<file path="config.mk">
export PLATFORM = asap7
export DESIGN_NAME = csr_exc_file
export DESIGN_NICKNAME = d
export VERILOG_FILES = /design/src/rtl/csr_exc_file.sv
export SDC_FILE = /design/constraint.sdc
export NUM_CORES = 1
export LEC_CHECK = 0
export ABC_AREA = 1
export BUFFER_PORTS_ARGS = -buffer_cell BUFx2_ASAP7_75t_R
export CAP_MARGIN = 10
export CORE_ASPECT_RATIO = 1.2
export CORE_MARGIN = 1
export CORE_UTILIZATION = 40
export CORNER = WC
export CTS_CLUSTER_DIAMETER = 15
export CTS_CLUSTER_SIZE = 16
export DETAILED_ROUTE_END_ITERATION = 10
export GPL_TIMING_DRIVEN = 0
export PLACE_DENSITY = 0.68
export SLEW_MARGIN = 30
export SYNTH_ARGS = -nofsm -noshare
export SYNTH_HDL_FRONTEND = slang
export SYNTH_SLANG_ARGS = --single-unit
</file>
<file path="constraint.sdc">
# times in ps, capacitances in fF
create_clock -name clk -period 1185 [get_ports clk]
set_input_delay 177.75 -clock clk [delete_from_list [all_inputs] [get_ports clk]]
set_output_delay 177.75 -clock clk [all_outputs]
set_load 5 [all_outputs]
</file>
<file path="src/rtl/csr_exc_file.sv">
// Exception/interrupt CSR file: CRMD/PRMD/ECFG/ESTAT/ERA/BADV/EENTRY, exception entry/return, redirect.
// Optional timer (TID/TCFG/TVAL/TICLR) compiled in with `define CSR_TIMER_EN.
module csr_exc_file (
  input  logic        clk,
  input  logic        rst,
  input  logic [13:0] csr_raddr,
  output logic [31:0] csr_rdata,
  input  logic [13:0] csr_waddr,
  input  logic [31:0] csr_we,
  input  logic [31:0] csr_wdata,
  input  logic        ecode_we,
  input  logic [6:0]  ecode_in,
  input  logic        era_we,
  input  logic [31:0] era_in,
  input  logic        badv_we,
  input  logic [31:0] badv_in,
  input  logic        store_state,
  input  logic        restore_state,
  input  logic        eentry_en,
  input  logic        era_en,
  input  logic [7:0]  ext_int,
  output logic [31:0] redirect_pc,
  output logic        redirect_valid,
  output logic [1:0]  plv,
  output logic        ie,
  output logic        int_pending
);

  localparam int unsigned DW = 32;
  localparam int unsigned AW = 14;

  localparam logic [AW-1:0] A_CRMD   = AW'(14'h000);
  localparam logic [AW-1:0] A_PRMD   = AW'(14'h001);
  localparam logic [AW-1:0] A_ECFG   = AW'(14'h004);
  localparam logic [AW-1:0] A_ESTAT  = AW'(14'h005);
  localparam logic [AW-1:0] A_ERA    = AW'(14'h006);
  localparam logic [AW-1:0] A_BADV   = AW'(14'h007);
  localparam logic [AW-1:0] A_EENTRY = AW'(14'h00C);

  localparam logic [DW-1:0] M_CRMD   = DW'(32'h0000_01FF);
  localparam logic [DW-1:0] M_PRMD   = DW'(32'h0000_0007);
  localparam logic [DW-1:0] M_ECFG   = DW'(32'h0000_1FFF);
  localparam logic [DW-1:0] M_ESTAT  = DW'(32'h0000_0003);
  localparam logic [DW-1:0] M_EENTRY = DW'(32'hFFFF_FFC0);
  localparam logic [DW-1:0] M_ALL    = DW'(32'hFFFF_FFFF);
  localparam logic [DW-1:0] CRMD_RST = DW'(32'h0000_0008);

  logic [DW-1:0] crmd_q, crmd_d;
  logic [DW-1:0] prmd_q, prmd_d;
  logic [DW-1:0] ecfg_q, ecfg_d;
  logic [DW-1:0] estat_q, estat_d;
  logic [DW-1:0] era_q, era_d;
  logic [DW-1:0] badv_q, badv_d;
  logic [DW-1:0] eentry_q, eentry_d;

  // Masked software write restricted to the writable field mask.
  function automatic logic [DW-1:0] mwr(input logic [DW-1:0] old, input logic [DW-1:0] we,
                                        input logic [DW-1:0] wd, input logic [DW-1:0] fmask);
    logic [DW-1:0] m;
    m = we & fmask;
    return (old & ~m) | (wd & m);
  endfunction

  // Core CSR next-state: software write first, hardware updates override touched fields.
  always_comb begin
    crmd_d   = crmd_q;
    prmd_d   = prmd_q;
    ecfg_d   = ecfg_q;
    estat_d  = estat_q;
    era_d    = era_q;
    badv_d   = badv_q;
    eentry_d = eentry_q;

    if (csr_waddr == A_CRMD)   crmd_d   = mwr(crmd_q, csr_we, csr_wdata, M_CRMD);
    if (csr_waddr == A_PRMD)   prmd_d   = mwr(prmd_q, csr_we, csr_wdata, M_PRMD);
    if (csr_waddr == A_ECFG)   ecfg_d   = mwr(ecfg_q, csr_we, csr_wdata, M_ECFG);
    if (csr_waddr == A_ESTAT)  estat_d  = mwr(estat_q, csr_we, csr_wdata, M_ESTAT);
    if (csr_waddr == A_ERA)    era_d    = mwr(era_q, csr_we, csr_wdata, M_ALL);
    if (csr_waddr == A_BADV)   badv_d   = mwr(badv_q, csr_we, csr_wdata, M_ALL);
    if (csr_waddr == A_EENTRY) eentry_d = mwr(eentry_q, csr_we, csr_wdata, M_EENTRY);

    if (store_state) begin
      prmd_d[2:0] = crmd_q[2:0];
      crmd_d[2:0] = 3'b000;
    end else if (restore_state) begin
      crmd_d[2:0] = prmd_q[2:0];
    end

    estat_d[9:2] = ext_int;
    if (ecode_we) estat_d[22:16] = ecode_in;
    if (era_we)   era_d  = era_in;
    if (badv_we)  badv_d = badv_in;
  end

`ifdef CSR_TIMER_EN
  localparam logic [AW-1:0] A_TID   = AW'(14'h040);
  localparam logic [AW-1:0] A_TCFG  = AW'(14'h041);
  localparam logic [AW-1:0] A_TVAL  = AW'(14'h042);
  localparam logic [AW-1:0] A_TICLR = AW'(14'h044);

  logic [DW-1:0] tid_q, tid_d;
  logic [DW-1:0] tcfg_q, tcfg_d;
  logic [DW-1:0] tval_q, tval_d;
  logic          timer_fire;
  logic          ticlr_clr;
  logic          tcfg_wr;

  // Timer countdown; a TCFG write reloads TVAL from the merged new TCFG.
  always_comb begin
    tid_d      = tid_q;
    tcfg_d     = tcfg_q;
    tval_d     = tval_q;
    timer_fire = 1'b0;
    tcfg_wr    = (csr_waddr == A_TCFG) && (csr_we != '0);
    ticlr_clr  = (csr_waddr == A_TICLR) && csr_we[0] && csr_wdata[0];

    if (csr_waddr == A_TID) tid_d = mwr(tid_q, csr_we, csr_wdata, M_ALL);
    if (tcfg_wr)            tcfg_d = mwr(tcfg_q, csr_we, csr_wdata, M_ALL);

    if (tcfg_wr) begin
      tval_d = {tcfg_d[31:2], 2'b00};
    end else if (tcfg_q[0] && (tval_q != '0)) begin
      if (tval_q == DW'(1)) begin
        timer_fire = 1'b1;
        tval_d     = tcfg_q[1] ? {tcfg_q[31:2], 2'b00} : '0;
      end else begin
        tval_d = tval_q - DW'(1);
      end
    end
  end

  always_ff @(posedge clk or posedge rst) begin
    if (rst) begin
      tid_q  <= '0;
      tcfg_q <= '0;
      tval_q <= '0;
    end else begin
      tid_q  <= tid_d;
      tcfg_q <= tcfg_d;
      tval_q <= tval_d;
    end
  end

  logic estat11_d;
  assign estat11_d = timer_fire | (estat_q[11] & ~ticlr_clr);
`else
  logic estat11_d;
  assign estat11_d = 1'b0;
`endif

  always_ff @(posedge clk or posedge rst) begin
    if (rst) begin
      crmd_q   <= CRMD_RST;
      prmd_q   <= '0;
      ecfg_q   <= '0;
      estat_q  <= '0;
      era_q    <= '0;
      badv_q   <= '0;
      eentry_q <= '0;
    end else begin
      crmd_q   <= crmd_d;
      prmd_q   <= prmd_d;
      ecfg_q   <= ecfg_d;
      estat_q  <= {estat_d[31:12], estat11_d, estat_d[10:0]};
      era_q    <= era_d;
      badv_q   <= badv_d;
      eentry_q <= eentry_d;
    end
  end

  // Read mux reflects registered state, so a same-cycle write is not yet visible.
  always_comb begin
    csr_rdata = '0;
    case (csr_raddr)
      A_CRMD:   csr_rdata = crmd_q;
      A_PRMD:   csr_rdata = prmd_q;
      A_ECFG:   csr_rdata = ecfg_q;
      A_ESTAT:  csr_rdata = estat_q;
      A_ERA:    csr_rdata = era_q;
      A_BADV:   csr_rdata = badv_q;
      A_EENTRY: csr_rdata = eentry_q;
`ifdef CSR_TIMER_EN
      A_TID:    csr_rdata = tid_q;
      A_TCFG:   csr_rdata = tcfg_q;
      A_TVAL:   csr_rdata = tval_q;
      A_TICLR:  csr_rdata = '0;
`endif
      default:  csr_rdata = '0;
    endcase
  end

  assign redirect_valid = eentry_en | era_en;
  assign redirect_pc    = eentry_en ? eentry_q : (era_en ? era_q : '0);
  assign plv            = crmd_q[1:0];
  assign ie             = crmd_q[2];
  assign int_pending    = crmd_q[2] & (|(estat_q[12:0] & ecfg_q[12:0]));

endmodule

</file>
==> impl_metrics.sql, run 1 <==
INSERT INTO impl_metrics (metric_group, metric, value, unit) VALUES
('drt', 'drtAntennaViolNets', '0', ''),
('place', 'gpl.final_weighted_congestion', '0.576', ''),
('synth', 'synth_area', '146', 'sq um'),
('synth', 'total_of_flip_flops_plus_latches_after_synthesis', '132', ''),
('critical_path', 'wp_data_arrival', '579', 'ps'),
('drt', 'drt_wl_total', '4830', 'microns'),
('place', 'io_buffers', '241', ''),
('timing', 'timing_hold_violations_final', '0', ''),
('clock_network', 'cts.repair_timing.setup_buffer_count', '0', ''),
('synth', 'post_synth_inst_count', '1183', ''),
('min_path', 'min-delay-path-class', 'in -> reg', ''),
('clock_network', 'sinks_on_the_clock_net', '132', ''),
('critical_path', 'worst-path-buf-inv', '6', ''),
('final_layout', 'n_antenna_cell', '0', ''),
('synth', 'postSynthAreaPerCell', '0.123', 'sq um'),
('synth', 'synthDistinctLibCells', '31', ''),
('drt', 'number_of_optimization_iterations_in_the_first_detailed_route_pass', '6', ''),
('die', 'die_y', '22.9', 'microns'),
('critical_path', 'worstPathCellList', 'BUFx2 -> INVx1 -> NOR2x2 -> INVx1 -> NOR3x1 -> BUFx3 -> BUFx6f -> AND3x1 -> AOI21x1 -> NAND2x1 -> BUFx2', ''),
('timing', 'shortest_period_the_worst_path_allows', '757', 'ps'),
('clock_network', 'cts.htree.levels', '4', ''),
('synth', 'synth_top_area_share', '34.4', '%'),
('critical_path', 'setup.worst_path.end_class', 'output pin', ''),
('drt', 'post-route-drc-count', '0', ''),
('global_routing', 'grt.overflow.total', '0', ''),
('clock_network', 'numCtsBuffers', '17', ''),
('die', 'die_width', '19.4', 'microns'),
('clock_network', 'cts-root-to-sink-buffers', '2', ''),
('clock_network', 'cts.repair.resized', '0', ''),
('final_layout', 'post-route-util', '49.9', '%'),
('global_routing', 'vias_in_the_first_global_route', '11700', ''),
('die', 'floorplan.initialDensity', '40.4', '%'),
('global_routing', 'grt.m2_usage', '28.8', '%'),
('critical_path', 'crit_family', 'buffers and inverters', ''),
('drt', 'via_count', '12800', ''),
('critical_path', 'critPathLaunchType', 'primary input', ''),
('synth', 'synth_ff_type', 'DFFASRHQNx1', ''),
('timing', 'worst_clock_skew', '6.95', 'ps'),
('drt', 'drt-initial-drc-count', '256', ''),
('critical_path', 'cp_slowest_cell', 'BUFx3', ''),
('critical_path', 'critPathMaxFanout', '10', ''),
('critical_path', 'slowest_delay', '65', 'ps'),
('synth', 'synthesis.yosys.warnings', '1', ''),
('timing', 'slew_headroom', '49.3', '%'),
('timing', 'report.final.slew_viol_count', '0', ''),
('synth', 'ys_async_sr_fraction', '100', '%'),
('global_routing', 'groute.layer.m3.usage', '26.9', '%'),
('place', 'detailed_place_hpwl', '3720', 'microns'),
('timing', 'rsz0062_at_grt', 'false', ''),
('run_status', 'status', 'complete, no violations', ''),
('timing', 'fin_crit_sh', '63.8', '%'),
('clock_network', 'cts_tree', 'done', ''),
('final_layout', 'nNetsFinal', '1759', ''),
('power_and_ir_drop', 'p_per_area', '1440', 'nW/um^2'),
('timing', 'fin_ws', '428', 'ps'),
('global_routing', 'grt_pass1_wl', '6920', 'microns'),
('place', 'place_area', '175', 'sq um'),
('final_layout', 'synthToLayoutAreaGrowth', '23.5', '%'),
('global_routing', 'grt_start_max_net_pins', '27', ''),
('timing', 'worst_hold_slack', '51.3', 'ps'),
('global_routing', 'globalRoutem4Util', '3.74', '%'),
('timing', 'setup-violations-final', '0', ''),
('power_and_ir_drop', 'total_power', '0.258', 'mW'),
('clock_network', 'clockRootBuffer', 'BUFx4', ''),
('global_routing', 'grt.busiest_layer', 'M2', ''),
('die', 'core.rowCount', '77', ''),
('synth', 'seq_area_frac_synth', '34.4', '%'),
('critical_path', 'setup.worst_path.class', 'in -> out', ''),
('timing', 'fmax', '1320', 'MHz'),
('clock_network', 'clk_transition_reported_paths', '24', 'ps'),
('power_and_ir_drop', 'p_leak', '1840', 'nW');
## Yosys cell counts, drive strengths merged, types with 2 or more instances
master,count
OAI21,104
OA211,2
AOI21,89
AOI22,41
INV,207
NOR2,81
DFFASRHQN,132
AO21,40
NAND2,147
AND2,23
BUF,63
OA21,13
OAI22,11
OR3,39
NAND3,16
AND3,130
AOI211,7
AO22,28
AND4,3
NOR3,5
## metrics by stage
stage	std cells	setup TNS, ps
final	1745	0
after global routing	1745	0
after CTS	1745	0
after detailed placement	1714	0
after global placement	1709	-99.5
after floorplan	1314	0
## placed cells by master, fill, tap and decap left out
master,Yosys,routed
BUFx2,46,290
INVx1,203,202
NAND2x1,144,144
DFFASRHQNx1,132,132
TIEHIx1,1,132
AND3x1,130,130
OAI21x1,104,104
AOI21x1,89,89
NOR2x1,79,79
AOI22x1,41,41
AO21x1,40,40
OR3x1,39,39
AO22x1,28,28
AND2x2,22,22
BUFx10,0,19
NAND3x1,15,15
OA21x2,13,13
OAI22x1,11,11
BUFx3,9,9
AOI211x1,7,7
BUFx6f,7,7
INVx3,2,7
NOR3x1,5,5
AND4x1,3,3
INVx4,0,3
NAND2x2,3,3
BUFx16f,0,3
INVx2,2,2
OA211x2,2,2
NOR2x2,2,2
BUFx4,1,2
BUFx12f,0,2
OR2x2,1,1
AND2x4,1,1
NAND3x2,1,1
BUFx8,0,1
## cell type report
cell class	count	area, sq um
fillers	2088	181
multi-input cells	780	81.0
flip-flops and latches	132	50.0
repair buffers	246	19.1
inverters	207	9.19
tie cells	132	5.77
plain buffers	63	5.26
well taps	154	4.49
clock buffers	24	4.37
clock inverters	7	0.539
## cell families (layout without fill, tap and decap cells)
| kind of cell | after synthesis | count (layout) | share of synthesized area, % |
|---|---|---|---|
| AND/OR/NAND/NOR | 445 | 445 | 28.2 |
| flip-flops | 132 | 132 | 34.4 |
| AO/OA/AOI/OAI | 335 | 335 | 27.5 |
| other | 1 | 132 | 0.0301 |
| buffers and inverters | 270 | 547 | 9.90 |
## sequential cells by signal (all words and copies together), names as in the netlist
register and count:
badv_q 32, crmd_q 9, ecfg_q 13, eentry_q 26
era_q 32, estat_q 17, prmd_q 3
## layer usage
layer / wire length (microns) / vias to the layer above / part of all wire [%]
M7: 0 / - / 0
M6: 0 / 2 / 0
M5: 191 / 6 / 4.0
M4: 592 / 170 / 12
M3: 2380 / 1028 / 49
M2: 1660 / 7071 / 34
M1: - / 4567 / -
## worst paths after layout
| check | from | to | slack [ps] | cells past startpoint |
|---|---|---|---|---|
| worst min-delay path | ext_int[2] | estat_q[4] | 51 | 1 |
| worst max-delay path | csr_raddr[2] | csr_rdata[18] | 428 | 11 |
| worst max register to register | crmd_q[2] | prmd_q[2] | 897 | 5 |
| worst min register to register | era_q[24] | era_q[24] | 82 | 1 |
| min in group asynchronous | rst | badv_q[28] | 74 | 2 |
| max in group asynchronous | rst | badv_q[12] | 916 | 5 |
## power breakdown
part | switching (mW) | internal (mW) | total, mW
clock network | 0.0434 | 0.0609 | 0.104
registers | 0.00316 | 0.0844 | 0.0879
logic | 0.0412 | 0.0233 | 0.0659
Power figures use the tool's default switching activity.
==> run 2, diff against run 1 <==
- PLACE_DENSITY: 0.68 -> 0.7
- clock period: 1185 -> 610 ps (I/O delays scaled with it)
==> run 2 against run 1 <==
  * Via count is 3.3% higher
  * Cell count is 6.1% higher
  * Sequential share of layout area is 1.1 points lower
  * Utilization is 2.1 points higher
  * Register-to-register slack worse by 570 ps
  * Critical path depth stayed put
  * Routed wire length is 0.19% higher
  * First-iteration DRC count is 21% lower
  * Critical path type unchanged
  * Combinational power is 100% higher
  * Clock power is 99% higher
==> impl_metrics.sql, run 2 (synthesis results as in run 1) <==
INSERT INTO impl_metrics (metric_group, metric, value, unit) VALUES
('timing', 'worst_clock_skew', '6.69', 'ps'),
('place', 'io_buffers', '241', ''),
('drt', 'via_count', '13300', ''),
('final_layout', 'largest_registers', 'badv_q (32), era_q (32), eentry_q (26)', ''),
('critical_path', 'setup.worst_path.end_class', 'output pin', ''),
('drt', 'wire_length_per_cell', '2.61', 'microns'),
('critical_path', 'slowest_delay', '64', 'ps'),
('drt', 'drt-m2-wl', '1620', 'microns'),
('power_and_ir_drop', 'p_per_area', '2740', 'nW/um^2'),
('run_status', 'status', 'complete, no violations', ''),
('final_layout', 'nNetsFinal', '1866', ''),
('power_and_ir_drop', 'p_leak', '1940', 'nW'),
('global_routing', 'grt_usage', '13.1', '%'),
('die', 'floorplan.initialDensity', '40.4', '%'),
('global_routing', 'grt_pass1_wl', '7030', 'microns'),
('clock_network', 'cts.repair_timing.setup_buffer_count', '0', ''),
('critical_path', 'setup.worst_path.class', 'in -> out', ''),
('drt', 'number_of_optimization_iterations_in_the_first_detailed_route_pass', '4', ''),
('final_layout', 'n_antenna_cell', '0', ''),
('critical_path', 'regToRegStartpoint', 'crmd_q[1]', ''),
('clock_network', 'cts_tree', 'done', ''),
('drt', 'highest_layer', 'M7', ''),
('timing', 'timing_hold_violations_final', '0', ''),
('timing', 'report.final.slew_viol_count', '0', ''),
('clock_network', 'clk_transition_reported_paths', '24', 'ps'),
('final_layout', 'mostFrequentLayoutCells', '399 x BUFx2, 202 x INVx1, 144 x NAND2x1', ''),
('global_routing', 'grt.overflow.total', '0', ''),
('power_and_ir_drop', 'total_power', '0.513', 'mW'),
('timing', 'fmax', '1720', 'MHz'),
('critical_path', 'critPathLaunch', 'csr_raddr[2]', ''),
('final_layout', 'final_common_cell', 'BUFx2', ''),
('min_path', 'min-delay-path-class', 'in -> reg', ''),
('critical_path', 'worst-path-buf-inv', '6', ''),
('critical_path', 'crit_cells', '11', ''),
('timing', 'slew_headroom', '51.1', '%'),
('clock_network', 'numCtsBuffers', '17', ''),
('place', 'gpl.final_weighted_congestion', '0.578', ''),
('drt', 'drt_wl_total', '4840', 'microns'),
('critical_path', 'wp_data_arrival', '490', 'ps'),
('critical_path', 'critPathLaunchType', 'primary input', ''),
('timing', 'rsz0062_at_grt', 'false', ''),
('timing', 'setup-violations-final', '0', ''),
('final_layout', 'post-route-util', '52.0', '%'),
('timing', 'fin_ws', '28.9', 'ps'),
('clock_network', 'cts-root-to-sink-buffers', '2', ''),
('critical_path', 'worstRegToRegCells', '5', ''),
('timing', 'fin_crit_sh', '95.3', '%'),
('critical_path', 'required', '519', 'ps'),
('drt', 'drt-initial-drc-count', '201', ''),
('clock_network', 'sinks_on_the_clock_net', '132', ''),
('global_routing', 'grt_start_max_net_pins', '36', ''),
('critical_path', 'cp_slowest_cell', 'BUFx3', ''),
('clock_network', 'worst_skew_pair.late_latency', '128', 'ps'),
('drt', 'routed_m4_length', '603', 'microns'),
('critical_path', 'worstSetupEndpoint', 'csr_rdata[20]', ''),
('die', 'core.rowCount', '77', ''),
('critical_path', 'critPathMaxFanout', '10', ''),
('critical_path', 'timing.rr.end', 'prmd_q[1]', ''),
('die', 'io_pins', '249', ''),
('drt', 'post-route-drc-count', '0', ''),
('run', 'cap_violations', '0', ''),
('drt', 'route.detailed.vias_per_inst', '7.17', ''),
('clock_network', 'clockRootBuffer', 'BUFx4', ''),
('place', 'detailed_place_hpwl', '3700', 'microns'),
('die', 'die_y', '22.9', 'microns'),
('die', 'coreArea', '360', 'sq um'),
('final_layout', 'synthToLayoutAreaGrowth', '28.7', '%'),
('critical_path', 'worstPathCellList', 'BUFx2 -> INVx1 -> NOR2x2 -> INVx1 -> NOR3x1 -> BUFx3 -> BUFx6f -> AND3x1 -> AOI21x1 -> NAND2x1 -> BUFx2', ''),
('timing', 'shortest_period_the_worst_path_allows', '581', 'ps'),
('power_and_ir_drop', 'worst_ir_drop_vdd', '1.33', 'mV'),
('drt', 'routed_length_on_m3', '2370', 'microns'),
('critical_path', 'regToRegSetupSlack', '326', 'ps'),
('die', 'die_area', '444', 'sq um'),
('final_layout', 'drive_above_1_share', '29.3', '%'),
('clock_network', 'cts.htree.levels', '4', ''),
('place', 'dpl_worst_slack', '32.2', 'ps'),
('die', 'die_width', '19.4', 'microns'),
('timing', 'tightestPinTransition', '157', 'ps'),
('critical_path', 'crit_family', 'buffers and inverters', ''),
('drt', 'drtAntennaViolNets', '0', ''),
('clock_network', 'cts.repair.resized', '0', ''),
('global_routing', 'vias_in_the_first_global_route', '12200', '');
## run 2: cell type report
type                       instances  area (sq um)
tap                              154          4.49
tie                              132          5.77
clock inverter                     6         0.496
inverter                         207          9.21
clock buffer                      25          4.55
fill                            2020           173
buffer                            63          5.26
timing repair buffer             353          26.5
multi-input combinational        780          81.0
sequential                       132          50.0
## run 2: power breakdown
part	internal, mW	leakage, nW	total (mW)	switching [mW]
clock	0.122	99.5	0.207	0.0844
sequential	0.164	307	0.170	0.00621
combinational	0.0514	1530	0.135	0.0822
## run 2: tightest hold or removal path, stage by stage
cell and delay (ps):
BUFx2 24, AO21x1 30, NAND2x1 13
## run 2: timing repair
item | CTS | global route
setup endpoints to repair | 0 | 0
hold buffers | 101 | 8
endpoints found under the hold margin | 120 | 10
## run 2: per-layer routing
layer,GRT usage (%),vias up
M1,-,4781
M5,4.37,8
M6,0.180,4
M3,26.9,1119
M7,0.0754,-
M2,28.2,7169
M4,4.20,190
## run 2: per-stage QoR
step | hold slack, ps | setup TNS (ps) | std cells | instance area [sq um]
floorplan | 72.6 | 0 | 1314 | 151
global placement | 81.9 | -51.8 | 1709 | 173
detailed placement | 82.2 | 0 | 1712 | 174
CTS | 0.320 | 0 | 1844 | 187
global route | 0.721 | 0 | 1852 | 187
finish | 5.88 | 0 | 1852 | 187
## run 2: worst min path at each step
| stage | slack (ps) | endpoint | depth (start not counted) | start |
|---|---|---|---|---|
| 2_1_floorplan | 73 | estat_q[2] | 0 | ext_int[0] |
| 3_3_place_gp | 82 | eentry_q[23] | 1 | eentry_q[23] |
| 6_report | 6 | badv_q[11] | 3 | csr_we[11] |
| 3_5_place_dp | 82 | era_q[24] | 1 | era_q[24] |
| 5_1_grt | 0.7 | badv_q[11] | 3 | csr_we[11] |
| 4_1_cts | 0.3 | era_q[6] | 3 | era_in[6] |
==> run 3, diff against run 2 <==
- CORE_UTILIZATION: 40 -> 45
- MAX_ROUTING_LAYER: unset -> M5
- PLACE_DENSITY: 0.7 -> 0.77
==> run 3 against run 2 <==
  * Hold slack improved by 2.6 ps
  * Clock skew increased by 0.085 ps
  * Utilization increased by 7.0 points
  * Sequential power about the same
  * Cell area increased by 0.11%
  * Largest cell class unchanged
  * Cell count decreased by 0.81%
  * Clock power increased by 8%
  * Non-clock buffer count decreased by 3
  * Setup slack got worse by 4.6 ps
  * Sequential share of layout area about the same
  * Combinational power about the same
  * Total power increased by 3.1%
==> impl_metrics.sql, run 3 (synthesis results as in run 1) <==
INSERT INTO impl_metrics (metric_group, metric, value, unit) VALUES
('die', 'die_area', '400', 'sq um'),
('power_and_ir_drop', 'p_sw_share', '31.6', '%'),
('critical_path', 'worst-path-buf-inv', '3', ''),
('timing', 'report.final.slew_viol_count', '0', ''),
('power_and_ir_drop', 'worst_ir_drop_vdd', '1.63', 'mV'),
('die', 'die_width', '18.4', 'microns'),
('die', 'core.rowCount', '72', ''),
('clock_network', 'clk_transition_reported_paths', '21', 'ps'),
('die', 'io_pins', '249', ''),
('clock_network', 'cts_tree', 'done', ''),
('final_layout', 'largest_registers', 'badv_q (32), era_q (32), eentry_q (26)', ''),
('power_and_ir_drop', 'power_frac_clock', '42.2', '%'),
('clock_network', 'clockRootBuffer', 'BUFx4', ''),
('power_and_ir_drop', 'switchingPower', '0.167', 'mW'),
('critical_path', 'worstPathCellList', 'BUFx2 -> NOR2x1 -> INVx1 -> NOR3x1 -> NAND2x1 -> NOR2x1 -> AOI211x1 -> NAND2x1 -> BUFx2', ''),
('global_routing', 'grt_pass1_wl', '6850', 'microns'),
('global_routing', 'grt_usage', '18.2', '%'),
('drt', 'post-route-drc-count', '0', ''),
('global_routing', 'globalRoutem4Util', '3.21', '%'),
('final_layout', 'final_common_cell', 'BUFx2', ''),
('drt', 'drt_wl_total', '4690', 'microns'),
('final_layout', 'mostFrequentLayoutCells', '393 x BUFx2, 202 x INVx1, 144 x NAND2x1', ''),
('clock_network', 'cts-root-to-sink-buffers', '2', ''),
('clock_network', 'numCtsBuffers', '17', ''),
('final_layout', 'count_of_placed_standard_cells_in_the_final_layout_fillers_left_out', '1837', ''),
('critical_path', 'setup.worst_path.class', 'in -> out', ''),
('final_layout', 'n_fill_cell', '1770', ''),
('drt', 'drt-m2-wl', '1540', 'microns'),
('timing', 'fmax', '1710', 'MHz'),
('place', 'io_buffers', '241', ''),
('power_and_ir_drop', 'seq_power_share', '32.3', '%'),
('drt', 'routed_m4_length', '577', 'microns'),
('die', 'coreArea', '318', 'sq um'),
('clock_network', 'cts.htree.levels', '4', ''),
('clock_network', 'sinks_on_the_clock_net', '132', ''),
('drt', 'route.detailed.vias_per_inst', '7.19', ''),
('global_routing', 'grt.m2_usage', '30.9', '%'),
('global_routing', 'vias_in_the_first_global_route', '12100', ''),
('drt', 'via_count', '13200', ''),
('global_routing', 'grt.busiest_layer', 'M2', ''),
('clock_network', 'worst_skew_pair.late_latency', '125', 'ps'),
('final_layout', 'drive_above_1_share', '29.1', '%'),
('critical_path', 'critPathMaxFanout', '8', ''),
('drt', 'wire_length_per_cell', '2.56', 'microns'),
('critical_path', 'cp_slowest_cell', 'NAND2x1', ''),
('run', 'cap_violations', '0', ''),
('timing', 'setup-violations-final', '0', ''),
('drt', 'number_of_optimization_iterations_in_the_first_detailed_route_pass', '4', ''),
('place', 'post_place_cells', '1703', ''),
('min_path', 'min-delay-path-class', 'in -> reg', ''),
('critical_path', 'setup.worst_path.end_class', 'output pin', ''),
('timing', 'tightestPinTransition', '161', 'ps'),
('die', 'die_y', '21.7', 'microns'),
('place', 'gpl.final_weighted_congestion', '0.672', ''),
('clock_network', 'cts-hold-fix-buffers', '92', ''),
('final_layout', 'nNetsFinal', '1863', ''),
('timing', 'shortest_period_the_worst_path_allows', '586', 'ps'),
('timing', 'fin_crit_sh', '96.0', '%'),
('timing', 'slew_headroom', '49.7', '%'),
('global_routing', 'groute.layer.m3.usage', '29.9', '%'),
('final_layout', 'n_antenna_cell', '0', ''),
('die', 'floorplan.initialDensity', '45.8', '%'),
('place', 'detailed_place_hpwl', '3590', 'microns'),
('final_layout', 'synthToLayoutAreaGrowth', '28.9', '%'),
('global_routing', 'grt_start_max_net_pins', '33', ''),
('timing', 'timing_hold_violations_final', '0', ''),
('clock_network', 'cts.repair_timing.setup_buffer_count', '0', ''),
('critical_path', 'critPathLaunchType', 'primary input', ''),
('drt', 'routed_length_on_m3', '2380', 'microns'),
('clock_network', 'cts.repair.resized', '0', ''),
('drt', 'drtAntennaViolNets', '0', ''),
('power_and_ir_drop', 'p_leak', '1950', 'nW'),
('global_routing', 'grt.overflow.total', '0', ''),
('power_and_ir_drop', 'internal-power', '0.360', 'mW'),
('critical_path', 'crit_family', 'simple AND/OR/NAND/NOR gates', ''),
('timing', 'rsz0062_at_grt', 'false', ''),
('critical_path', 'required', '519', 'ps'),
('timing', 'worst_clock_skew', '6.77', 'ps'),
('critical_path', 'slowest_delay', '84', 'ps'),
('run_status', 'status', 'complete, no violations', ''),
('power_and_ir_drop', 'power.share.combinational', '25.5', '%'),
('power_and_ir_drop', 'p_per_area', '2820', 'nW/um^2'),
('drt', 'drt-initial-drc-count', '254', ''),
('power_and_ir_drop', 'total_power', '0.528', 'mW'),
('critical_path', 'wp_data_arrival', '494', 'ps');
==> run 3: cell count changes in the layout (fill, tap and decap cells not counted) <==
| cell | before | now |
|---|---|---|
| INVx5 | 1 | 0 |
| BUFx8 | 2 | 6 |
| BUFx16f | 3 | 4 |
| BUFx10 | 19 | 21 |
| INVx4 | 2 | 0 |
| BUFx2 | 399 | 393 |
| INVx3 | 5 | 2 |
==> run 3: power groups by stage <==
stage | Combinational [mW] | Clock [mW] | Sequential, mW
after detailed placement | 0.124 | 0 | 0.174
after CTS | 0.132 | 0.222 | 0.171
final | 0.135 | 0.223 | 0.170
after floorplan | 0.0836 | 0 | 0.173
after global routing | 0.140 | 0.230 | 0.171
after global placement | 0.121 | 0 | 0.174
==> run 3: worst paths after layout <==
path / from / to / slack [ps] / cells after the start
min: csr_wdata[4] / crmd_q[4] / 8 / 3
max: csr_raddr[0] / csr_rdata[0] / 24 / 9
min reg2reg: era_q[9] / era_q[9] / 81 / 1
max reg2reg: crmd_q[2] / prmd_q[2] / 318 / 5
max in group asynchronous: rst / estat_q[20] / 395 / 7
min in group asynchronous: rst / estat_q[6] / 31 / 4
==> run 3: metrics by stage <==
stage	setup TNS [ps]	hold slack (ps)	cell area, sq um	setup slack [ps]	utilization, %
finish	0	8.47	188	24.3	59.0
global route	0	1.64	188	9.56	59.0
CTS	0	0.162	187	31.6	58.7
detailed placement	0	82.4	174	32.3	54.8
global placement	-53.4	81.9	173	-53.4	54.4
floorplan	0	72.6	151	116	-
==> run 3: worst min-delay path, cell delays in order <==
cell	delay [ps]
BUFx2	27
INVx1	22
OAI21x1	16
==> run 3: area by class of cell <==
class | count | area (sq um) | area share, %
repair buffers | 350 | 26.5 | 14.1
plain buffers | 63 | 5.26 | 2.81
multi-input cells | 780 | 81.0 | 43.2
well taps | 144 | 4.20 | 2.24
flip-flops and latches | 132 | 50.0 | 26.7
inverters | 207 | 9.21 | 4.91
tie cells | 132 | 5.77 | 3.08
clock buffers | 29 | 5.51 | 2.94
==> run 3: metal layers <==
| metal | vias to the layer above | part of all wire, % |
|---|---|---|
| M2 | 7188 | 33 |
| M6 | 0 | 0 |
| M5 | 0 | 4.2 |
| M3 | 1088 | 51 |
| M4 | 165 | 12 |
| M7 | - | 0 |
| M1 | 4773 | - |
